### config.mk
export PLATFORM = asap7
export DESIGN_NAME = inv_mix_columns_iter
export DESIGN_NICKNAME = d
export VERILOG_FILES = /design/src/rtl/inv_mix_columns_iter.sv
export SDC_FILE = /design/constraint.sdc
export NUM_CORES = 1
export LEC_CHECK = 0
export ABC_CLOCK_PERIOD_IN_PS = 420
export BUFFER_PORTS_ARGS = -buffer_cell BUFx4_ASAP7_75t_R
export CORE_MARGIN = 1
export CORE_UTILIZATION = 50
export CORNER = BC
export DETAILED_ROUTE_END_ITERATION = 10
export PLACE_DENSITY = 0.72
export SLEW_MARGIN = 20
export SYNTH_ARGS = -nofsm -noshare
export SYNTH_HDL_FRONTEND = slang
export SYNTH_SLANG_ARGS = --single-unit
### constraint.sdc
# times in ps, capacitances in fF
create_clock -name clk -period 420 [get_ports clk]
set_input_delay 21 -clock clk [delete_from_list [all_inputs] [get_ports clk]]
set_output_delay 21 -clock clk [all_outputs]
set_load 10 [all_outputs]
### src/rtl/inv_mix_columns_iter.sv
// rtl/inv_mix_columns_iter.sv - AES InvMixColumns, one column per cycle through a shared column core.
// Define INV_MIX_COLUMNS_PARALLEL_EN to transform all four columns in a single BUSY cycle.
module inv_mix_columns_iter #(
   parameter int NCOLS = 4
) (
   input  logic         clk,
   input  logic         rst_n,
   input  logic         in_valid,
   output logic         in_ready,
   input  logic [0:127] in_state,
   output logic         out_valid,
   input  logic         out_ready,
   output logic [0:127] out_state
);

   typedef enum logic [1:0] {IDLE, BUSY, DONE} state_t;

   state_t       state, state_next;
   logic [0:127] work, work_next, work_xf, out_next;
   logic         accept_ok;
   logic         last_col;

   function automatic logic [7:0] xtime(input logic [7:0] a);
      return {a[6:0], 1'b0} ^ (a[7] ? 8'h1b : 8'h00);
   endfunction

   // Column word packs row 0 in bits [31:24] down to row 3 in bits [7:0].
   function automatic logic [31:0] inv_col(input logic [31:0] w);
      logic [7:0] a [4];
      logic [7:0] x2 [4];
      logic [7:0] x4 [4];
      logic [7:0] x8 [4];
      logic [7:0] m9 [4];
      logic [7:0] mb [4];
      logic [7:0] md [4];
      logic [7:0] me [4];
      for (int r = 0; r < 4; r++) begin
         a[r]  = w[8*(3-r) +: 8];
         x2[r] = xtime(a[r]);
         x4[r] = xtime(x2[r]);
         x8[r] = xtime(x4[r]);
         m9[r] = x8[r] ^ a[r];
         mb[r] = x8[r] ^ x2[r] ^ a[r];
         md[r] = x8[r] ^ x4[r] ^ a[r];
         me[r] = x8[r] ^ x4[r] ^ x2[r];
      end
      return {me[0] ^ mb[1] ^ md[2] ^ m9[3],
              m9[0] ^ me[1] ^ mb[2] ^ md[3],
              md[0] ^ m9[1] ^ me[2] ^ mb[3],
              mb[0] ^ md[1] ^ m9[2] ^ me[3]};
   endfunction

   function automatic logic [31:0] get_col(input logic [0:127] s, input int c);
      logic [31:0] w;
      for (int r = 0; r < 4; r++) w[8*(3-r) +: 8] = s[32*r + 8*c +: 8];
      return w;
   endfunction

   function automatic logic [0:127] put_col(input logic [0:127] s, input int c, input logic [31:0] w);
      logic [0:127] t;
      t = s;
      for (int r = 0; r < 4; r++) t[32*r + 8*c +: 8] = w[8*(3-r) +: 8];
      return t;
   endfunction

`ifdef INV_MIX_COLUMNS_PARALLEL_EN
   always_comb begin
      work_xf = work;
      for (int c = 0; c < NCOLS; c++) work_xf = put_col(work_xf, c, inv_col(get_col(work, c)));
   end

   assign last_col = 1'b1;
`else
   logic [1:0] col;

   always_comb begin
      work_xf = put_col(work, int'(col), inv_col(get_col(work, int'(col))));
   end

   assign last_col = (col == 2'(NCOLS - 1));

   // Natural 2-bit wrap brings col back to 0 as BUSY is left.
   always_ff @(posedge clk or negedge rst_n) begin
      if (!rst_n) begin
         col <= 2'd0;
      end else if (accept_ok && in_valid) begin
         col <= 2'd0;
      end else if (state == BUSY) begin
         col <= col + 2'd1;
      end
   end
`endif

   always_comb begin
      state_next = state;
      work_next  = work;
      out_next   = out_state;
      accept_ok  = 1'b0;
      out_valid  = 1'b0;
      case (state)
         IDLE: accept_ok = 1'b1;
         BUSY: begin
            work_next = work_xf;
            if (last_col) begin
               state_next = DONE;
               out_next   = work_xf;
            end
         end
         DONE: begin
            out_valid = 1'b1;
            if (out_ready) begin
               accept_ok  = 1'b1;
               state_next = IDLE;
            end
         end
         default: state_next = IDLE;
      endcase
      if (accept_ok && in_valid) begin
         work_next  = in_state;
         state_next = BUSY;
      end
   end

   assign in_ready = accept_ok & rst_n;

   always_ff @(posedge clk or negedge rst_n) begin
      if (!rst_n) begin
         state     <= IDLE;
         work      <= '0;
         out_state <= '0;
      end else begin
         state     <= state_next;
         work      <= work_next;
         out_state <= out_next;
      end
   end

endmodule

* After elaboration in Yosys (flattened, before gate mapping)
Cells that the tools add are included.
** Word-level totals
- Output and inout port bits :: 130
- Logic and storage cells :: 115
- Input bits :: 132
- Register bits :: 260
** Cells by class
- Shift operators :: 12
- Muxes and demuxes :: 27
- Reduce and logical (&&, ||, !) cells :: 5
- Add/sub/neg operators :: 8
- Bitwise gates (word level) :: 53
- Equal/unequal tests :: 6
** Operators with widths (count)
- variable shift 129 x 33 -> 128 bit, first input constant :: 4
- variable part select 128 x 32 -> 129 bit :: 4
- variable part select 129 x 33 -> 128 bit :: 4
- bitwise mux 128 bit :: 4
- XOR 8 bit :: 36
- two-way mux 128 bit :: 2
- negation 32 -> 33 bit :: 4
- XOR 8 x 5 -> 8 bit :: 12
- inverter 8 -> 32 bit :: 2
- two-way mux 5 bit :: 12
- inverter 5 -> 32 bit :: 1
- inverter 7 -> 32 bit :: 1
- adder 7 x 5 -> 8 bit, first input constant :: 2
- two-way mux 2 bit :: 5
- adder 6 x 5 -> 7 bit, first input constant :: 1
- one-hot mux 2 bit (3 select lines) :: 1
- equality test 2 bit, second input constant :: 2
- inequality test 3 x 2 -> 1 bit, second input constant :: 1
- inequality test 3 bit, second input constant :: 1
- AND reduction 3 bit :: 1
- adder 2 x 1 -> 2 bit, second input constant :: 1
- equality test 2 x 1 -> 1 bit, second input constant :: 1
- logical NOT 2 bit :: 1
- two-way mux 1 bit :: 2
- 6 further kinds :: 6

* Logic depth before layout (Yosys ltp)
Gate-level depths: netlist of run 1.
- Word-level depth :: 21
- Depth in mapped cells :: 12
- Mapped depth without buffers :: 9

* Least setup slack after synthesis of run 1
No wires, ideal clock.
- Kind :: reg2reg
- Start point :: register col[1]
- End point :: register work[83] (netlist name)
- Arrival time :: 312.9 ps
- Required time :: 414.1 ps
- Setup slack :: 101.2 ps
- Clock period less this slack :: 318.8 ps
- Setup time :: 5.9 ps
- Cell stages (with the launch flop) :: 12
- Path buffers :: 2
- Cells stage by stage :: DFFASRHQNx1 BUFx3 BUFx3 AND2x2 AO211x2 AO221x2 AO21x1 NAND2x1 XNOR2x2 XOR2x2 XNOR2x2 AO222x2
** Between the ends
- Cells in the longest elaborated chain, start to end :: 19
- Elaborated cells between the ends (all ways) :: 89
- Those cells by class :: add/sub: 7; shift: 12; mux: 18; bitwise: 52
** Ends and longest elaborated chain
- start: declaration :: line 74 : logic [1:0] col;
- start signal: assignment :: line 89 : col <= col + 2'd1;
- adder 6 x 5 -> 7 bit :: line 55, 62
- inverter 7 -> 32 bit (implied by the code) :: line 55, 62
- variable part select 128 x 32 -> 129 bit :: line 55 : for (int r = 0; r < 4; r++) w[8*(3-r) +: 8] = s[32*r + 8*c +: 8];
- XOR 8 x 5 -> 8 bit / two-way mux 5 bit (equally long branches) (2 in a row) :: line 24 : return {a[6:0], 1'b0} ^ (a[7] ? 8'h1b : 8'h00);
- two-way mux 5 bit / XOR 8 x 5 -> 8 bit (equally long branches) :: line 24
- XOR 8 x 5 -> 8 bit :: line 24
- XOR 8 bit (2 in a row) :: line 43 : mb[r] = x8[r] ^ x2[r] ^ a[r];
- XOR 8 bit (3 in a row) :: line 47 : return {me[0] ^ mb[1] ^ md[2] ^ m9[3],
- variable part select 129 x 33 -> 128 bit :: line 62 : for (int r = 0; r < 4; r++) t[32*r + 8*c +: 8] = w[8*(3-r) +: 8];
- bitwise mux 128 bit (3 in a row) :: line 62
- bitwise mux 128 bit (*) :: line 62
- two-way mux 128 bit (*) :: line 100 : case (state)
- two-way mux 128 bit (*) :: line 118 : if (accept_ok && in_valid) begin
- end signal: assignment :: line 133 : work <= work_next;
- end: declaration :: line 19 : logic [0:127] work, work_next, work_xf, out_next;
Every way passes the cells marked *; elsewhere a longest branch is shown, timed or not. The select of a mux whose other input is x is not followed.
A chain may end at the register's enable or synchronous reset.

* Worst setup path in the final report of run 1
- Start point :: register col[1]
- End point :: register work[44] (netlist name)
The elaborated chain is that of the path after synthesis.

==> impl_metrics.ini, run 1 <==
[timing]
final_max_slew_viol_count = 0
setup_tns_ps = 0
post-route-period-util_pct = 92.61
max_slew_margin_pct = 34.87
grt_setup_unrepaired = false
clock_skew_ps = 7.479
finalCriticalPeriod_ps = 389.0
clock.fmax_ghz = 2.571
finalSetupViolCount = 0
worst_slew_pin_slew_ps = 208.4
hold_viol = 0

[clock_network]
cts.reportedPaths.clkPinSlew_ps = 16
h-tree-depth = 1
cts_tree = done
numCtsBuffers = 15
cts.sink_count = 260
insertion_delay_ps = 67
ctsLongestPathBuffers = 3
root_buffer = BUFx8

[drt]
first_pass_iters = 4
num_vias = 22760
drtAntennaViolNets = 0
drt-initial-drc-count = 771
m4_length_um = 1222
drt-m2-wl_um = 2712
top_layer = M7
m3_length_um = 4039
wl_per_cell_um = 3.041
wl_um = 8415
drc = 0
post_drt_via_cell_ratio = 8.226

[synthesis]
yosysWarningCount = 1
yosys-top-cells-area = DFFASRHQNx1 (36%), AO211x2 (14%), AO222x2 (6.1%)
synth_top_cell_by_area = DFFASRHQNx1
yosys_register_bits = 260
synthesis.instances = 1797
synth_cell_types = 38
synth_area_um2 = 276.2
synthArstFlopShare_pct = 100.0
synth_top_area_share_pct = 35.69
yosysSeqAreaShare_pct = 35.69
syn_area_per_cell_um2 = 0.1537
ys.flop_type = DFFASRHQNx1

[hold_path]
hold_path.class = in -> reg

[global_routing]
grt_pass1_vias = 20340
grt_pass1_wl_um = 12190
grt_max_degree = 88
grt_usage_pct = 15.22
overflow = 0

[die]
num_io_pins = 262
start_util_pct = 50.75
die_height_um = 25.50
fp.dieW_um = 25.50
dieArea_um2 = 650.3
core_area_um2 = 544.2
rows = 86

[final_layout]
diodes = 0
nNetsFinal = 2720
synthToLayoutAreaGrowth_pct = 24.41
layout_common_cells = BUFx2 (322), DFFASRHQNx1 (260), TIEHIx1 (260), BUFx4 (260), INVx1 (232)
fill_cells = 2695
final_common_cell = BUFx2
final_util_pct = 63.14
drive_above_1_share_pct = 50.52

[setup_path]
required_ps = 480
worst_setup_path_end_kind = flip-flop
ff2ff_setup_slack_ps = 31
slowest_delay_ps = 51
critPathArrivalTime_ps = 449
cp-start-kind = flip-flop
worstSetupPathType = reg -> reg
crit_top_cell = AO211x2
slowest_stage = DFFASRHQNx1
worst-path-max-fanout = 67
worst-path-buf-inv = 2
critPathTopFamily = compound AO/OA/AOI/OAI gates
path_cells = BUFx6f -> AND2x2 -> AOI211x1 -> AO211x2 -> OA211x2 -> AO211x2 -> AO211x2 -> AND4x1 -> NOR2x1 -> AO222x2 -> BUFx2

[run_status]
outcome = completed

[placement]
port_buffers = 261
hpwl_um = 6562
place_congestion = 0.7457

[run]
maxCapViolations = 0
-- cell type report --
cell class              instances  area, µm²  area share [%]
flip-flops and latches        260      98.56           28.69
clock inverters                 1     0.1021         0.02971
tie cells                     260      11.37           3.310
multi-input cells            1195      158.4           46.09
well taps                     172      5.016           1.460
inverters                     234      10.28           2.992
clock buffers                  23      5.540           1.613
repair buffers                622      54.35           15.82
-- sequential cells by signal (all words and copies together), names as in the netlist --
name,count
out_state,128
col,2
state,2
work,128
-- metal layers --
metal  track usage (%)  vias to the layer above
M6            0.009674                        4
M2               34.81                    12420
M3               30.73                     2146
M5               4.249                        8
M1                   -                     7866
M7              0.3372                        -
M4               4.556                      320
-- cell families after synthesis --
family / count (synthesis) / share of synthesized area [%]
AND/OR/NAND/NOR: 383 / 12.55
flip-flops: 260 / 35.69
XOR/XNOR: 100 / 5.818
other: 1 / 0.01584
buffers and inverters: 341 / 6.969
AO/OA/AOI/OAI: 712 / 38.96
-- worst min-delay path, stage by stage --
cell     delay, ps
BUFx2           10
BUFx4           17
BUFx2           13
AO222x2         20
-- path summary, 6_finish.rpt --
path                           startpoint  depth (start not counted)              to
setup / recovery                   col[1]                         11        work[44]
hold / removal                in_state[6]                          4         work[6]
setup reg to reg                   col[1]                         11        work[44]
hold reg to reg            out_state[113]                          2  out_state[113]
max in group asynchronous           rst_n                          4   out_state[16]
min in group asynchronous           rst_n                          4  out_state[108]
-- per-stage QoR --
stage	instance area [µm²]	hold slack (ps)	setup WS, ps	instances
6_report	343.6	1.619	31.04	2767
5_1_grt	343.6	0.1519	25.22	2767
4_1_cts	343.4	0.1501	44.47	2765
3_5_place_dp	314.8	30.24	58.45	2425
3_3_place_gp	314.8	30.50	62.60	2425
2_1_floorplan	287.5	4.097	101.2	2056
-- what timing repair did --
action | 4_1_cts | 5_1_grt
resized for setup | 0 | 0
hold buffers | 316 | 2
endpoints found under the setup margin | 0 | 0
endpoints found under the hold margin | 157 | 2
setup buffers | 0 | 0
-- synthesized netlist by cell type, drive strengths merged, types with 11 or more instances --
cell type and count:
OA21 49, AO222 96, AOI22 11, AND3 24, BUF 107, OR3 35
NOR2 107, AO21 151, NAND2 47, AO32 16, OAI21 18, AOI211 66
AND2 133, OA211 105, XNOR2 90, AOI21 25, INV 234, AO211 169
DFFASRHQN 260, AND4 11
Power of run 1 is not shown: default switching activity piles up to over one toggle a cycle in this logic, so the estimate is an artifact.
==> run 2, diff against run 1 <==
--- a/config.mk
+++ b/config.mk
@@ -10,8 +10,10 @@
 export CORE_MARGIN = 1
 export CORE_UTILIZATION = 50
 export CORNER = BC
+export CTS_BUF_LIST = BUFx4_ASAP7_75t_R
 export DETAILED_ROUTE_END_ITERATION = 10
 export PLACE_DENSITY = 0.72
+export REMOVE_ABC_BUFFERS = 1
 export SLEW_MARGIN = 20
 export SYNTH_ARGS = -nofsm -noshare
 export SYNTH_HDL_FRONTEND = slang
==> run 2 against run 1 <==
  * Die area unchanged
  * Global-route usage is 1.1 points lower
  * Sequential share of layout area fell by 0.77 points
  * First-iteration DRC count down 17%
  * Cell count rose by 5.8%
  * Non-clock buffer count up 102
  * Fmax down 2.3%
  * Clock skew is 1.2 ps lower
  * Setup slack lost 9.3 ps
  * Critical path depth is the same
  * Sequential cell count stayed put
  * Routed wire length is 7.3% lower
  * Critical endpoint is now work[75]
==> impl_metrics.ini, run 2 (same netlist as run 1, synthesis figures left out) <==
[setup_path]
path_cells = BUFx3 -> AND2x2 -> AOI211x1 -> AO211x2 -> AND2x2 -> XNOR2x2 -> XNOR2x2 -> XOR2x2 -> XNOR2x2 -> AO222x2 -> BUFx2
slowest_stage = DFFASRHQNx1
cp-start-kind = flip-flop
worst_setup_path_end_kind = flip-flop
worstSetupPathType = reg -> reg
crit_top_cell = XNOR2x2
required_ps = 490
critPathArrivalTime_ps = 469
worst-path-max-fanout = 37
slowest_delay_ps = 53

[drt]
drt-initial-drc-count = 641
drc = 0
wl_per_cell_um = 2.664
drtAntennaViolNets = 0
wl_um = 7797
num_vias = 23120
m3_length_um = 3837
m4_length_um = 993
first_pass_iters = 7
post_drt_via_cell_ratio = 7.900
drt-m2-wl_um = 2685

[timing]
hold_viol = 0
post-route-period-util_pct = 94.83
max_slew_margin_pct = 32.56
worst_slew_pin_slew_ps = 215.8
finalCriticalPeriod_ps = 398.3
clock.fmax_ghz = 2.511
grt_setup_unrepaired = false
final_max_slew_viol_count = 0
finalSetupViolCount = 0
clock_skew_ps = 6.322

[final_layout]
synthToLayoutAreaGrowth_pct = 27.84
diodes = 0
drive_above_1_share_pct = 53.39
layout_common_cells = BUFx2 (422), BUFx4 (325), DFFASRHQNx1 (260), TIEHIx1 (260), INVx1 (232)
nNetsFinal = 2853
final_common_cell = BUFx2
final_cells = 2927
largestRegisters = out_state (128), work (128)

[global_routing]
grt_pass1_vias = 21100
overflow = 0
grt_pass1_wl_um = 11590
grt_usage_pct = 14.17
grt_max_degree = 88

[die]
start_util_pct = 50.75
core_area_um2 = 544.2
die_height_um = 25.50
rows = 86
num_io_pins = 262
fp.dieW_um = 25.50
dieArea_um2 = 650.3

[placement]
hpwl_um = 5771
port_buffers = 261
place_congestion = 0.6723
dp.cells = 2423

[clock_network]
cts.sink_count = 260
ctsLongestPathBuffers = 3
cts_tree = done
numCtsBuffers = 46
h-tree-depth = 2
insertion_delay_ps = 77
cts_resized = 0
root_buffer = BUFx4
postCtsSetupBuffers = 0
cts.reportedPaths.clkPinSlew_ps = 16

[run_status]
outcome = completed

[hold_path]
hold_path.class = in -> reg

[run]
maxCapViolations = 0
run 2: cell type report:
cell class | instances | area [µm²]
timing repair buffer | 724 | 61.76
fill | 2653 | 191.1
tap | 172 | 5.016
clock buffer | 65 | 6.634
inverter | 234 | 10.29
clock inverter | 17 | 1.006
multi-input combinational | 1195 | 158.4
tie | 260 | 11.37
sequential | 260 | 98.56
run 2: worst paths after layout:
kind / start / end / slack, ps / depth (start not counted)
worst max-delay path: col[1] / work[75] / 22 / 11
worst min-delay path: in_state[12] / work[12] / 4 / 5
worst max register to register: col[1] / work[75] / 22 / 11
worst min register to register: out_state[105] / out_state[105] / 48 / 2
max in group asynchronous: rst_n / out_state[24] / 334 / 5
min in group asynchronous: rst_n / out_state[57] / 7 / 5
run 2: repair_timing:
item / 4_1_cts / 5_1_grt
hold buffers: 417 / 5
hold endpoints to repair: 178 / 5
endpoints found under the setup margin: 0 / 0
run 2: through the flow:
step | instance area, µm² | hold WS, ps | TNS, ps | worst slack, ps | util (%)
global route | 353.1 | 0.009430 | 0 | 22.91 | 64.88
finish | 353.1 | 4.128 | 0 | 21.71 | 64.88
global placement | 314.7 | 36.43 | 0 | 62.16 | 57.82
floorplan | 278.5 | 4.097 | -110068 | -601.0 | -
detailed placement | 314.7 | 35.74 | 0 | 58.82 | 57.82
CTS | 352.7 | 0.2172 | 0 | 41.99 | 64.81
run 2: layer usage:
layer  share of wire, %  vias to the layer above  global-route usage [%]
M1                    -                     8158                       -
M2                   34                    12720                   32.38
M3                   49                     1920                   29.70
M4                   13                      302                   3.619
M5                  3.5                       10                   3.248
M6                0.026                        8                       0
M7                0.090                        -                  0.1037
run 2: critical path: cells and delay by family, from the launching register on:
family | cells | cell delay (ps)
xor gates and xnor gates | 4 | 108
DFF | 1 | 53
buffers and inverters | 2 | 47
and+or+nand+nor | 2 | 55
AOI/OAI and AO/OA | 3 | 104
Power of run 2 is left out for the same reason.
==> run 3, diff against run 2 <==
--- a/config.mk
+++ b/config.mk
@@ -5,7 +5,7 @@
 export SDC_FILE = /design/constraint.sdc
 export NUM_CORES = 1
 export LEC_CHECK = 0
-export ABC_CLOCK_PERIOD_IN_PS = 420
+export ABC_CLOCK_PERIOD_IN_PS = 407
 export BUFFER_PORTS_ARGS = -buffer_cell BUFx4_ASAP7_75t_R
 export CORE_MARGIN = 1
 export CORE_UTILIZATION = 50
==> constraint.sdc (replaced) <==
# times in ps, capacitances in fF
create_clock -name clk -period 407 [get_ports clk]
set_input_delay 20.35 -clock clk [delete_from_list [all_inputs] [get_ports clk]]
set_output_delay 20.35 -clock clk [all_outputs]
set_load 10 [all_outputs]
==> run 3 against run 2 <==
  * Non-clock buffer count increased by 20
  * First-iteration DRC count is 6.2% lower
  * Sequential share of layout area down 0.14 points
  * Routed wire length about the same
  * Fmax rose by 1.4%
  * Worst hold slack improved by 0.82 ps
  * Global-route usage rose by 0.13 points
  * Clock skew is 1.3 ps lower
  * Count of clock-buffer cells in the layout did not move
  * Critical endpoint is now work[51]
==> impl_metrics.ini, run 3 (same netlist as run 1, synthesis figures left out) <==
[setup_path]
ff2ff_setup_slack_ps = 14
timing.rr.start = col[1]
required_ps = 475
path_cells = INVx4 -> BUFx6f -> BUFx3 -> AOI211x1 -> OA211x2 -> OA211x2 -> OR3x1 -> OA211x2 -> OA211x2 -> OR2x2 -> AO222x2 -> BUFx2
worst_setup_path_end_kind = flip-flop
slowest_stage = DFFASRHQNx1
timing.rr.end = work[51]
worst-path-max-fanout = 27
cp-start-kind = flip-flop
rr_worst_depth = 12
startpoint = col[1]
critPathArrivalTime_ps = 461
crit_top_cell = OA211x2
slowest_delay_ps = 57
worst-path-buf-inv = 4
critPathTopFamily = compound AO/OA/AOI/OAI gates
worstSetupPathType = reg -> reg

[drt]
post_drt_via_cell_ratio = 7.874
wl_um = 7793
drtAntennaViolNets = 0
num_vias = 23180
first_pass_iters = 4
drc = 0
wl_per_cell_um = 2.647
drt-initial-drc-count = 601

[clock_network]
postCtsSetupBuffers = 0
ctsLongestPathBuffers = 3
cts_tree = done
root_buffer = BUFx4
insertion_delay_ps = 75
ctsHoldBuffers = 426
h-tree-depth = 2
numCtsBuffers = 46
cts.sink_count = 260
cts.reportedPaths.clkPinSlew_ps = 13
cts_resized = 0

[final_layout]
nNetsFinal = 2873
drive_above_1_share_pct = 53.68
multiInputGateArea_um2 = 158.4
diodes = 0
synthToLayoutAreaGrowth_pct = 28.47
layout_common_cells = BUFx2 (440), BUFx4 (325), DFFASRHQNx1 (260), TIEHIx1 (260), INVx1 (232)
fill_cells = 2661
final_common_cell = BUFx2
layout.area.seq_um2 = 98.56
largestRegisters = out_state (128), work (128)

[die]
dieArea_um2 = 650.3
fp.dieW_um = 25.50
core_area_um2 = 544.2
die_height_um = 25.50
rows = 86
num_io_pins = 262
start_util_pct = 50.75

[hold_path]
hold_end = work[53]
min-delay-start = in_state[53]
hold_path.class = in -> reg
whs_path_depth = 5

[timing]
max_slew_margin_pct = 31.12
grt_setup_unrepaired = false
clock_skew_ps = 5.050
setup_tns_ps = 0
hold_viol = 0
post-route-period-util_pct = 96.46
finalCriticalPeriod_ps = 392.6
clock.fmax_ghz = 2.547
finalSetupViolCount = 0
worst_slew_pin_slew_ps = 220.4
final_max_slew_viol_count = 0

[placement]
place_congestion = 0.7144
port_buffers = 261
hpwl_um = 5798

[run_status]
outcome = completed

[global_routing]
grt_pass1_vias = 21070
grt_pass1_wl_um = 11720
overflow = 0
grt_max_degree = 68
grt_usage_pct = 14.29

[run]
maxCapViolations = 0
==> run 3: cell types whose count changed in the layout (fill, tap and decap cells not counted), sizes merged <==
cell / change
BUF: +20
INV: -3
==> run 3: metrics by stage <==
step           hold WS (ps)  worst slack, ps  cells  instance area, µm²  util, %
5_1_grt             0.01933            4.013   2944               354.8    65.20
2_1_floorplan         3.447           -614.0   1949               278.5        -
3_5_place_dp          32.57            35.25   2425               315.2    57.93
4_1_cts             0.03965            19.70   2930               353.8    65.01
3_3_place_gp          32.41            42.51   2425               315.2    57.93
6_report              4.945            14.40   2944               354.8    65.20
==> run 3: worst reg2reg max path, stage delays in order, from the launching register on <==
cell,delay [ps]
DFFASRHQNx1,57
INVx4,28
BUFx6f,44
BUFx3,23
AOI211x1,26
OA211x2,35
OA211x2,25
OR3x1,26
OA211x2,34
OA211x2,26
OR2x2,20
AO222x2,30
BUFx2,15
==> run 3: area by class of cell <==
cell class	count	area share, %
Inverter	234	2.901
Clock inverter	14	0.2383
Sequential cell	260	27.78
Multi-Input combinational cell	1195	44.65
Tie cell	260	3.205
Tap cell	172	1.414
Timing Repair Buffer	744	17.94
Clock buffer	65	1.870
==> run 3: routing by layer <==
metal,global-route usage (%),wire (µm)
M6,0,6
M7,0.1816,10
M4,3.923,1059
M3,30.00,3866
M2,32.39,2582
M5,3.217,268
==> run 3: worst max path at each step <==
stage	end	slack, ps	depth (start not counted)
after floorplan	work[120]	-614	4
after global placement	work[51]	43	11
after detailed placement	work[51]	35	11
after CTS	work[51]	20	12
after global routing	work[51]	4	12
final	work[51]	14	12
Power of run 3 is left out for the same reason.
